<file path="src/rtl/dds_sweep_ctrl.sv">
// Linear frequency-sweep sequencer for the DDS core: steps the tuning word once per dwell interval.
// Optional sweep repetition is compiled in with `define DDS_SWEEP_LOOP_EN.
module dds_sweep_ctrl #(
    parameter int W       = 32,
    parameter int CNT_W   = 16,
    parameter int DWELL_W = 24
) (
    input  logic               clk,
    input  logic               rst_n,
    input  logic [W-1:0]       cfg_start,
    input  logic [W-1:0]       cfg_step,
    input  logic [CNT_W-1:0]   cfg_count,
    input  logic [DWELL_W-1:0] cfg_dwell,
    input  logic               cfg_loop,
    input  logic               go,
    input  logic               abort,
    output logic [W-1:0]       m,
    output logic               set,
    output logic               en,
    output logic               busy,
    output logic               done
);

    typedef enum logic [1:0] {IDLE, DWELL, DONE} state_t;

    state_t             state;
    logic [W-1:0]       start_q;
    logic [W-1:0]       step_q;
    logic [CNT_W-1:0]   cnt_rld;
    logic [CNT_W-1:0]   remain;
    logic [DWELL_W-1:0] dwell_rld;
    logic [DWELL_W-1:0] dwell_cnt;
    logic               loop_q;
    logic [CNT_W-1:0]   cnt_m1;
    logic [DWELL_W-1:0] dwell_m1;
    logic               expire;

    // A zero count or dwell behaves as one; keep the reload values as N-1 / D-1.
    assign cnt_m1   = (cfg_count == '0) ? '0 : cfg_count - CNT_W'(1);
    assign dwell_m1 = (cfg_dwell == '0) ? '0 : cfg_dwell - DWELL_W'(1);
    assign expire   = (dwell_cnt == '0);

`ifdef DDS_SWEEP_LOOP_EN
    always_ff @(posedge clk or negedge rst_n) begin
        if (!rst_n)
            loop_q <= 1'b0;
        else if (state == IDLE && go && !abort)
            loop_q <= cfg_loop;
    end
`else
    // Loop bit tied off so the restart path folds away.
    logic unused_cfg_loop;
    assign loop_q          = 1'b0;
    assign unused_cfg_loop = cfg_loop;
`endif

    always_ff @(posedge clk or negedge rst_n) begin
        if (!rst_n) begin
            state     <= IDLE;
            start_q   <= '0;
            step_q    <= '0;
            cnt_rld   <= '0;
            remain    <= '0;
            dwell_rld <= '0;
            dwell_cnt <= '0;
            m         <= '0;
            set       <= 1'b0;
            en        <= 1'b0;
            busy      <= 1'b0;
            done      <= 1'b0;
        end else begin
            set  <= 1'b0;
            done <= 1'b0;
            if (abort) begin
                // m is left alone so the DDS parks on the last word.
                state <= IDLE;
                en    <= 1'b0;
                busy  <= 1'b0;
            end else begin
                case (state)
                    IDLE: begin
                        if (go) begin
                            start_q   <= cfg_start;
                            step_q    <= cfg_step;
                            cnt_rld   <= cnt_m1;
                            remain    <= cnt_m1;
                            dwell_rld <= dwell_m1;
                            dwell_cnt <= dwell_m1;
                            m         <= cfg_start;
                            set       <= 1'b1;
                            en        <= 1'b1;
                            busy      <= 1'b1;
                            state     <= DWELL;
                        end
                    end
                    DWELL: begin
                        if (!expire) begin
                            dwell_cnt <= dwell_cnt - DWELL_W'(1);
                        end else if (remain != '0) begin
                            m         <= m + step_q;
                            set       <= 1'b1;
                            remain    <= remain - CNT_W'(1);
                            dwell_cnt <= dwell_rld;
                        end else if (loop_q) begin
                            m         <= start_q;
                            set       <= 1'b1;
                            remain    <= cnt_rld;
                            dwell_cnt <= dwell_rld;
                        end else begin
                            done  <= 1'b1;
                            busy  <= 1'b0;
                            state <= DONE;
                        end
                    end
                    DONE:    state <= IDLE;
                    default: state <= IDLE;
                endcase
            end
        end
    end

endmodule

</file>
<file path="config.mk">
export PLATFORM = asap7
export DESIGN_NAME = dds_sweep_ctrl
export DESIGN_NICKNAME = d
export VERILOG_FILES = /design/src/rtl/dds_sweep_ctrl.sv
export SDC_FILE = /design/constraint.sdc
export NUM_CORES = 1
export LEC_CHECK = 0
export ABC_AREA = 1
export BUFFER_PORTS_ARGS = -buffer_cell BUFx2_ASAP7_75t_R
export CORE_UTILIZATION = 50
export CORNER = BC
export DETAILED_ROUTE_END_ITERATION = 8
export PLACE_DENSITY = 0.8
export SLEW_MARGIN = 20
export SYNTH_ARGS = -nofsm -noshare
export SYNTH_HDL_FRONTEND = slang
export SYNTH_SLANG_ARGS = --single-unit
</file>
<file path="constraint.sdc">
# times in ps, capacitances in fF
create_clock -name clk -period 390 [get_ports clk]
set_input_delay 19.5 -clock clk [delete_from_list [all_inputs] [get_ports clk]]
set_output_delay 19.5 -clock clk [all_outputs]
set_load 1 [all_outputs]
</file>
# After elaboration in Yosys (flattened, before gate mapping)
# Index checks and enable logic that the tools add are counted.
# op_classes
mux	35
div	0
n_addsub	5
shifts	0
n_mul	0
magnitude_cmp	0
n_eq_ne	8
bitwise	1
reduce_logical	15
# ops
op	count
2-to-1 mux 24 bit	4
2-to-1 mux 32 bit	3
2-to-1 mux 16 bit	4
case mux 32 bit (2 select lines)	1
zero test 24 bit	2
case mux 24 bit (2 select lines)	1
subtractor 24 x 1 -> 24 bit (second input constant)	2
adder 32 bit	1
case mux 16 bit (2 select lines)	1
subtractor 16 x 1 -> 16 bit (second input constant)	2
zero test 16 bit	1
nonzero test 16 bit	1
2-to-1 mux 1 bit	14
inequality test 3 bit (second input constant)	4
2-to-1 mux 2 bit	4
AND reduction 4 bit	2
inequality test 2 bit (second input constant)	3
AND reduction 3 bit	2
nonzero test 2 bit	3
AND reduction 5 bit	1
case mux 1 bit (2 select lines)	2
case mux 2 bit (2 select lines)	1
nonzero test 3 bit	1
equality test 2 x 1 -> 1 bit (second input constant)	1
3 further kinds	3
# word_totals
rom_bits	0
input_bits	109
output_inout_bits	36
mem_count	0
word_cells	74
mem_bits_rw	0
latch_bits	0
ff_bits	134

# Logic depth before layout (Yosys ltp)
# Gate-level depths: netlist (run 1).
# logic_depth
depth_word	5
ltp_mapped	14

# Least setup slack after synthesis (run 1)
# OpenSTA, ideal clock, no wires.
# synth_timing
path_kind	flip-flop to flip-flop
startpoint	reg remain[0]
endpoint	reg m[12]
n_path_buf	2
path_stages_with_launch	13
synth_period_minus_slack_ps	279.2
path_slack_ps	110.8
t_required_ps	375.3
t_arrival_ps	264.5
path_cell_list	DFFASRHQNx1 -> NAND2x2 -> NOR2x1 -> NAND2x1 -> NOR3x1 -> NAND3x1 -> NOR2x1 -> OAI21x1 -> NAND2x2 -> INVx2 -> BUFx6f -> BUFx6f -> AO21x1
# synth_via
elab_chain_len	3
# synth_rtl
item	line	rtl
from (decl)	30	logic [CNT_W-1:0] remain;
from (signal assigned)	86	remain <= cnt_m1;
from (signal assigned)	102	remain <= remain - CNT_W'(1);
from (signal assigned)	107	remain <= cnt_rld;
nonzero test 16 bit	99	end else if (remain != '0) begin
inequality test 2 bit (no source line)	n/a	
AND reduction 5 bit (no source line)	n/a	
to (signal assigned)	89	m <= cfg_start;
to (signal assigned)	100	m <= m + step_q;
to (signal assigned)	105	m <= start_q;
to (decl)	17	output logic [W-1:0] m,
# No other way between the ends.
# A chain may end at the register's enable or synchronous reset.

# Worst setup path in the final report (run 1)
# layout_timing
startpoint	reg remain[0]
endpoint	reg m[29]
# The elaborated chain is that of the path after synthesis.

==> results of run 1 <==
-- worst register-to-register path: stages, from the launching register on --
cell and delay, ps:
DFFASRHQNx1 49, NAND2x2 19, NOR2x1 19, NAND2x1 24, NOR3x1 32, NAND3x1 22, NOR2x1 16, OAI21x1 28
NAND2x2 14, INVx2 29, BUFx3 34, OAI21x1 18, BUFx2 19, OAI21x1 9
-- cell usage after synthesis (2+ instances only) --
library cell	count
BUFx6f	2
OA21x2	24
NOR2x2	3
NAND2x1	150
OA211x2	5
AOI21x1	166
XOR2x2	58
OR4x1	20
AO21x1	116
XNOR2x2	12
OR3x1	2
NAND2x2	5
INVx2	2
NOR2x1	197
OR2x2	5
AOI22x1	2
NOR3x1	6
INVx1	168
DFFASRHQNx1	134
MAJx2	9
BUFx2	45
AND2x2	93
BUFx3	7
OAI21x1	113
AND3x1	8
NAND3x1	17
-- through the flow --
| step | utilization | cells |
|---|---|---|
| 6_report | 0.629 | 2004 |
| 5_1_grt | 0.629 | 2004 |
| 4_1_cts | 0.629 | 2004 |
| 3_5_place_dp | 0.562 | 1745 |
| 3_3_place_gp | 0.562 | 1745 |
| 2_1_floorplan | - | 1507 |
-- report_power, final --
| group | switching, W | internal [W] |
|---|---|---|
| clock network | 0.000215 | 0.000380 |
| logic | 0.00139 | 0.00111 |
| registers | 0.000239 | 0.000786 |
| total | 0.00184 | 0.00227 |
-- registers in the layout, indices dropped and copies added (netlist names) --
name and cells:
busy 1, done 1, dwell_cnt 24, dwell_rld 24, en 1, m 32
remain 16, set 1, state 2, step_q 32
-- metal layers --
metal | vias up | wire length, µm
M1 | 5258 | -
M2 | 7174 | 1270
M3 | 702 | 1950
M4 | 112 | 306
M5 | 0 | 116
M6 | 0 | 0
M7 | - | 0
-- layout make-up --
type                            count  area [µm²]  share of cell area
Tie cell                          134        5.86              0.0281
Multi-Input combinational cell   1015         106               0.509
Clock buffer                       28        5.32              0.0255
Timing Repair Buffer              385        28.7               0.138
Clock inverter                      4       0.321             0.00154
Sequential cell                   134        50.8               0.244
Inverter                          170        7.49              0.0360
Tap cell                          134        3.91              0.0187
-- kinds of logic after synthesis --
group | Yosys count
XOR/XNOR | 70
flip-flops | 134
AND/OR/NAND/NOR | 509
other | 1
AO/OA/AOI/OAI | 426
adder cells (fa/ha/maj) | 10
buffers and inverters | 224
-- path summary, 6_finish.rpt --
check	start	cells past startpoint	slack, ps	end
min reg2reg	dwell_rld[22]$_DFFE_PN0P_	1	41	dwell_rld[22]$_DFFE_PN0P_
max in group asynchronous	rst_n	5	312	en$_DFFE_PN0P_
min	rst_n	4	2	m[19]$_DFFE_PN0P_
min in group clk	cfg_count[2]	6	2	remain[3]$_DFFE_PN0P_
max	remain[0]$_DFFE_PN0P_	13	44	m[29]$_DFFE_PN0P_
max reg2reg	remain[0]$_DFFE_PN0P_	13	44	m[29]$_DFFE_PN0P_
==> impl_metrics.toml, run 1 <==
[logic_synthesis]
synth_comb_area_leader = "simple AND/OR/NAND/NOR gates"
synth_top_area_frac = 0.302
ys_top_cells_by_area = "DFFASRHQNx1 (30%), AOI21x1 (12%), NOR2x1 (10%), OAI21x1 (7.8%), NAND2x1 (7.8%)"
synth_fa_ha_area_frac = 0.00823
synthCells = 1374
yosysUniqueCellTypes = 31
synth_compound_area_frac = 0.273
yosys.area_share.simple = 0.280
yosys_most_used_dff = "DFFASRHQNx1"
ys_warn_count = 1
async_reset_ff_frac = 1.00
synth-seq-area-share = 0.302
synth_xor_area_frac = 0.0667
avgSynthCellArea_um2 = 0.123
synth_top_area_cell = "DFFASRHQNx1"
synth_seq_cells = 134
synth_area_um2 = 168

[clock_network]
numCtsBuffers = 17
cts_tree = "done"
cts.sinks = 134
worstSkewPairLatency_ps = 64
cts_max_level = 4
root_buffer = "BUFx4"
clk_path_buf_depth = 2
clk_pin_slew_ps = 12
post_cts_resized = 0
post-cts-setup-buffer-count = 0
ctsHoldBuffers = 227

[placed_design]
preCtsSetupSlack_ps = 65.6
globalplace.congestion = 0.562
detailed_place_hpwl_um = 2580
place_area_um2 = 186
portBuffers = 143

[setup_path]
crit_type = "reg2reg"
cp_max_fo = 14
worstPathRequired_ps = 438
cpPeakStageDelay_ps = 49
crit_top_cell = "OAI21x1"
crit_path_start_kind = "flip-flop"
cp_top_family = "simple AND/OR/NAND/NOR gates"
worstSetupEndpointType = "flip-flop"
slowest_stage = "DFFASRHQNx1"
cp_cell_sequence = "NAND2x2 > NOR2x1 > NAND2x1 > NOR3x1 > NAND3x1 > NOR2x1 > OAI21x1 > NAND2x2 > INVx2 > BUFx3 > OAI21x1 > BUFx2 > OAI21x1"
critical_path_buf_inv_count = 3
arrival_ps = 394

[worst_hold_path]
hp-class = "in2async"

[sta]
rsz0062_at_grt = "false"
layout_min_cycle_time_ps = 346
hold_violations = 0
setup_slack_ps = 44.5
timing.final.max_slew_violations = 0
period_share = 0.886
tightestPinTransition_ps = 182
max_slew_margin = 0.432
setup_tns_ps = 0
finClkSkew_ps = 4.16
setup_viol = 0
max_freq_ghz = 2.89
holdWs_ps = 2.18

[power]
p_total_w = 0.00412
max-vdd-ir-drop_v = 0.00520
leakagePower_nw = 112
powerDensity_nw_per_um2 = 19700

[detailed_routing]
dr.pass1.iters = 4
antenna_left = 0
vias = 13200
routed_wl_um = 3640
routedWlPerCell_um = 1.82
drt_iter0_drc = 242
viasPerCell = 6.61
route.detailed.drc = 0

[cells_and_area]
finalNetCount = 1967
final_cell_mix = "BUFx2 (371), NOR2x1 (196), INVx1 (167), AOI21x1 (166), NAND2x1 (150)"
mostFrequentLayoutCell = "BUFx2"
diodes = 0
finish.instance_area_um2 = 208
layout-drive-gt1-share = 0.341
fill_cells = 1668
synthToLayoutAreaGrowth_pct = 23.8

[global_route]
grt_util_m4 = 0.0210
grtUsagem2 = 0.238
grt_use_total = 0.111
grt.busiest_layer = "M3"
grt_max_degree = 82
use_m3 = 0.247
grt_pass1_wl_um = 6010
grt_pass1_vias = 13100
overflow = 0

[die]
row_count = 67
die_w_um = 20.3
io_pins = 145
dieArea_um2 = 414
core-area_um2 = 331
fp.dieH_um = 20.3
floorplan.initialDensity = 0.508

[status]
outcome = "complete, no violations"

[run]
drv_cap = 0
(Power assumes the default switching activity.)
==> run 2: changes to the inputs <==
ABC_AREA = unset   (was 1)
CAP_MARGIN = 20   (was unset)
PLACE_DENSITY = 0.72   (was 0.8)
==> run 2 against run 1 <==
  * Die area down 7.5%
  * Global-route usage up 0.35 points
  * Combinational power down 45%
  * Cell count down 12%
  * Routed wire length down 1.5%
  * Maximum frequency down 5.8%
==> impl_metrics.toml, run 2 <==
[status]
outcome = "complete, no violations"

[setup_path]
cpPeakStageDelay_ps = 54
r2r_cells = 11
worstSetupEndpointType = "flip-flop"
arrival_ps = 425
worstPathRequired_ps = 449
slowest_stage = "DFFASRHQNx1"
startpoint = "dwell_cnt[1]$_DFFE_PN0P_"
cp_cell_sequence = "AND4x1 > AND5x2 > AND5x2 > AND4x2 > OA211x2 > OAI21x1 > BUFx6f > OR3x1 > AO21x1 > OA211x2 > BUFx2"
cp_max_fo = 39
r2r-end = "m[29]$_DFFE_PN0P_"
r2r_start = "dwell_cnt[1]$_DFFE_PN0P_"
r2r_slack_ps = 23
crit_type = "reg2reg"
crit_path_start_kind = "flip-flop"

[global_route]
grt_pass1_wl_um = 5770
grt_pass1_vias = 11900
overflow = 0
grt_max_degree = 52
grt_use_total = 0.114

[clock_network]
post_cts_resized = 0
cts_max_level = 4
worstSkewPairLatency_ps = 64
root_buffer = "BUFx4"
cts.sinks = 134
numCtsBuffers = 17
clk_pin_slew_ps = 14
cts_tree = "done"
clk_path_buf_depth = 2

[logic_synthesis]
synth_top_area_cell = "DFFASRHQNx1"
synth_common_cells = "DFFASRHQNx1 (134), AO21x1 (125), INVx1 (81)"
yosys_most_used_dff = "DFFASRHQNx1"
avgSynthCellArea_um2 = 0.135
yosysUniqueCellTypes = 46
synthMostInstantiatedCell = "DFFASRHQNx1"
ys_warn_count = 1
synth-seq-area-share = 0.329
async_reset_ff_frac = 1.00
synthCells = 1147
ys_top_cells_by_area = "DFFASRHQNx1 (33%), AO21x1 (7.1%), XOR2x2 (4.5%), XNOR2x2 (4.3%), AOI21x1 (4.2%)"
synth_area_um2 = 154
synth_seq_cells = 134
synth_top_area_frac = 0.329

[worst_hold_path]
hp-class = "in2reg"
min_path_cells = 5
min_to = "remain[13]$_DFFE_PN0P_"
worstHoldStart = "cfg_count[12]"

[die]
io_pins = 145
fp.dieH_um = 19.6
die_w_um = 19.6
core-area_um2 = 302
row_count = 64
dieArea_um2 = 383
floorplan.initialDensity = 0.510

[placed_design]
portBuffers = 143
detailed_place_hpwl_um = 2480
placedCellCount = 1493
globalplace.congestion = 0.576
place_area_um2 = 170

[cells_and_area]
synthToLayoutAreaGrowth_pct = 25.2
mostFrequentLayoutCell = "BUFx2"
finalNetCount = 1734
fill_cells = 1558
reg_top3 = "m (32), step_q (32)"
fin_util = 0.639
layout-drive-gt1-share = 0.454
final_cell_mix = "BUFx2 (382), DFFASRHQNx1 (134), TIEHIx1 (134), AO21x1 (125), INVx1 (81)"
layoutNonFillerInstCount = 1765
finish.instance_area_um2 = 193
regArea_um2 = 50.8
diodes = 0
multiInputGateArea_um2 = 94.0

[sta]
rsz0062_at_grt = "false"
tightestPinTransition_ps = 193
layout_min_cycle_time_ps = 367
period_share = 0.940
hold_violations = 0
finClkSkew_ps = 4.25
setup_viol = 0
timing.final.max_slew_violations = 0
max_slew_margin = 0.397
max_freq_ghz = 2.73
setup_tns_ps = 0

[power]
pwr-share-clk = 0.203
leakagePower_nw = 106
swShare = 0.388
p_int_w = 0.00169
seq_power_share = 0.295
switchingPower_w = 0.00107
powerDensity_nw_per_um2 = 14300
p_comb_frac = 0.502
max-vdd-ir-drop_v = 0.00457

[detailed_routing]
drt_iter0_drc = 313
route.detailed.drc = 0
viasPerCell = 7.28
vias = 12800
routedWlPerCell_um = 2.03
antenna_left = 0
dr.pass1.iters = 4
routed_wl_um = 3590

[run]
drv_cap = 0
==> run 2: changes by cell type in the layout (fill, tap and decap cells not counted), moves of 39 or more <==
cell and delta:
AOI21x1 -111, NAND2x1 -78, AND2x2 -39, OAI21x1 -71, INVx1 -86, NOR2x1 -141
==> run 2: how the worst max path moves through the flow <==
stage	cells after the start	endpoint	slack (ps)
floorplan	11	m[26]$_DFFE_PN0P_	70
global placement	10	dwell_cnt[15]$_DFFE_PN0P_	39
detailed placement	10	dwell_cnt[15]$_DFFE_PN0P_	37
CTS	11	m[29]$_DFFE_PN0P_	26
global route	11	m[29]$_DFFE_PN0P_	13
finish	11	m[29]$_DFFE_PN0P_	23
==> run 2: cells by family (layout without fill, tap and decap cells) <==
| group | Yosys count | count (layout) | share of synthesized area |
|---|---|---|---|
| flops | 134 | 134 | 0.329 |
| other cells | 1 | 134 | 0.000283 |
| buf+inv | 157 | 514 | 0.0618 |
| compound gates | 395 | 395 | 0.289 |
| simple gates | 347 | 347 | 0.207 |
| xor+xnor | 84 | 84 | 0.0873 |
| fa+ha+maj | 29 | 29 | 0.0251 |
==> run 2: timing repair <==
action / CTS / global route
setup buffers: 0 / 0
hold buffers: 239 / 1
hold endpoints to repair: 179 / 1
==> run 2: area by class of cell <==
class,count,share of cell area
multi-input cells,855,0.486
flip-flops and latches,134,0.263
repair buffers,400,0.154
tie cells,134,0.0303
clock buffers,21,0.0217
well taps,128,0.0193
inverters,82,0.0186
clock inverters,11,0.00641
==> run 2: critical path: cells and delay by family (launching register included) <==
kind	cells	cell delay [ps]
buf+inv	2	40
simple gates	5	182
flops	1	54
compound gates	4	76
==> run 2: power groups by stage <==
stage               combinational (W)  sequential, W  clock, W
floorplan                     0.00119       0.000740         0
global placement              0.00128       0.000818         0
detailed placement            0.00129       0.000819         0
CTS                           0.00138       0.000811  0.000562
global route                  0.00144       0.000824  0.000579
finish                        0.00138       0.000813  0.000560
==> run 2: metrics by stage <==
stage / setup WS, ps / hold WS, ps / total power [W]
floorplan: 69.8 / 2.60 / 0.00193
global placement: 38.9 / 26.8 / 0.00210
detailed placement: 36.9 / 26.8 / 0.00211
CTS: 25.6 / 0.0315 / 0.00275
global route: 12.9 / 0.271 / 0.00284
finish: 23.3 / 1.23 / 0.00276
==> run 2: per-layer routing <==
layer	routed length, µm	track usage	share of wire	vias up
M1	-	-	-	4885
M2	1340	0.267	0.37	7105
M3	1820	0.239	0.51	745
M4	323	0.0252	0.090	109
M5	100	0.0257	0.028	0
M6	0	0	0	0
M7	0	0	0	-
==> run 3: changes to the inputs <==
REMOVE_ABC_BUFFERS = 1   (was unset)
==> run 3 against run 2 <==
  * Cell count is 1.5% higher
  * Register-to-register slack worse by 13 ps
  * Routed wire length is 1.8% higher
  * Critical endpoint is now m[28]$_DFFE_PN0P_
==> impl_metrics.toml, run 3 (synthesis results as in run 2) <==
[status]
outcome = "complete, no violations"

[cells_and_area]
final_cell_mix = "BUFx2 (410), DFFASRHQNx1 (134), TIEHIx1 (134), AO21x1 (125), INVx1 (81)"
finish.instance_area_um2 = 195
diodes = 0
regArea_um2 = 50.8
synthToLayoutAreaGrowth_pct = 26.5
mostFrequentLayoutCell = "BUFx2"
fill_cells = 1562
fin_util = 0.646
finalNetCount = 1762
multiInputGateArea_um2 = 94.0
reg_top3 = "m (32), step_q (32)"
layout-drive-gt1-share = 0.463

[setup_path]
arrival_ps = 439
cp_cell_sequence = "AND4x1 > AND5x2 > AND5x2 > AND4x2 > OA211x2 > OAI21x1 > BUFx3 > OR3x1 > AO21x1 > OA211x2 > BUFx2"
cp_top_family = "simple AND/OR/NAND/NOR gates"
critical_path_buf_inv_count = 2
r2r_slack_ps = 10
crit_path_start_kind = "flip-flop"
worstPathRequired_ps = 450
cp_max_fo = 39
cpPeakStageDelay_ps = 55
worstSetupEndpointType = "flip-flop"
slowest_stage = "DFFASRHQNx1"
crit_type = "reg2reg"

[power]
switchingPower_w = 0.00106
max-vdd-ir-drop_v = 0.00474
seq_power_share = 0.295
powerDensity_nw_per_um2 = 14100
leakagePower_nw = 108
p_int_w = 0.00170
pwr-share-clk = 0.198
p_comb_frac = 0.507
swShare = 0.385

[detailed_routing]
vias = 13200
route.detailed.drc = 0
routed_wl_um = 3650
m3_wirelength_um = 1880
drt_iter0_drc = 263
dr.pass1.iters = 4
viasPerCell = 7.36
antenna_left = 0
m2_length_um = 1290
routedWlPerCell_um = 2.04
dr_wl_m4_um = 353

[sta]
max_freq_ghz = 2.63
finClkSkew_ps = 4.21
hold_violations = 0
setup_viol = 0
layout_min_cycle_time_ps = 380
timing.final.max_slew_violations = 0
max_slew_margin = 0.470
holdWs_ps = 1.82
tightestPinTransition_ps = 169
rsz0062_at_grt = "false"
period_share = 0.973

[clock_network]
root_buffer = "BUFx4"
cts_max_level = 4
post-cts-setup-buffer-count = 0
clk_path_buf_depth = 2
cts.sinks = 134
worstSkewPairLatency_ps = 64
clk_pin_slew_ps = 14
numCtsBuffers = 17
cts_tree = "done"

[die]
floorplan.initialDensity = 0.510
row_count = 64
fp.dieH_um = 19.6
io_pins = 145
die_w_um = 19.6
core-area_um2 = 302
dieArea_um2 = 383

[worst_hold_path]
hp-class = "in2reg"

[global_route]
grt_pass1_vias = 12100
grt_use_total = 0.117
grt_pass1_wl_um = 5860
overflow = 0
grt_max_degree = 87

[placed_design]
place_area_um2 = 170
detailed_place_hpwl_um = 2470
globalplace.congestion = 0.571
portBuffers = 143

[run]
drv_cap = 0
==> run 3: final cells by class <==
class                   instances  share of cell area
clock buffers                  22              0.0218
clock inverters                 9             0.00515
inverters                      82              0.0184
multi-input cells             855               0.481
flip-flops and latches        134               0.260
well taps                     128              0.0191
tie cells                     134              0.0300
repair buffers                428               0.164
==> run 3: worst paths after layout <==
check	startpoint	endpoint	cells after the start
setup / recovery	dwell_cnt[1]$_DFFE_PN0P_	m[28]$_DFFE_PN0P_	11
min in group asynchronous	rst_n	step_q[2]$_DFFE_PN0P_	6
setup reg to reg	dwell_cnt[1]$_DFFE_PN0P_	m[28]$_DFFE_PN0P_	11
hold reg to reg	dwell_rld[7]$_DFFE_PN0P_	dwell_rld[7]$_DFFE_PN0P_	1
hold / removal	cfg_step[31]	step_q[31]$_DFFE_PN0P_	5
max in group asynchronous	rst_n	step_q[27]$_DFFE_PN0P_	7
==> run 3: routing by layer <==
| metal | part of all wire | track usage |
|---|---|---|
| M2 | 0.35 | 0.262 |
| M3 | 0.52 | 0.250 |
| M4 | 0.097 | 0.0237 |
| M5 | 0.036 | 0.0317 |
| M6 | 0 | 0 |
| M7 | 0 | 0 |
==> run 3: worst min-delay path, cell delays in order <==
cell,delay (ps)
BUFx2,10
BUFx2,12
BUFx2,12
AND2x2,13
AO21x1,12
==> run 3: power groups by stage <==
stage               Clock, W  Sequential (W)  Combinational, W
finish              0.000546        0.000814           0.00140
global route        0.000568        0.000825           0.00145
CTS                 0.000551        0.000812           0.00138
detailed placement         0        0.000820           0.00129
global placement           0        0.000819           0.00128
floorplan                  0        0.000793           0.00112
==> run 3: per-stage QoR <==
step                setup WS (ps)  std cells  setup TNS [ps]  power [W]
finish                       10.4       1792               0    0.00276
global route                0.756       1792               0    0.00285
CTS                          8.59       1783               0    0.00275
detailed placement           26.1       1493               0    0.00211
global placement             29.8       1493               0    0.00210
floorplan                    -121       1205           -5261    0.00191
==> run 3: repair_timing <==
| item | CTS | global route |
|---|---|---|
| hold endpoints to repair | 243 | 30 |
| gates resized for setup | 0 | 0 |
| hold buffers | 259 | 8 |
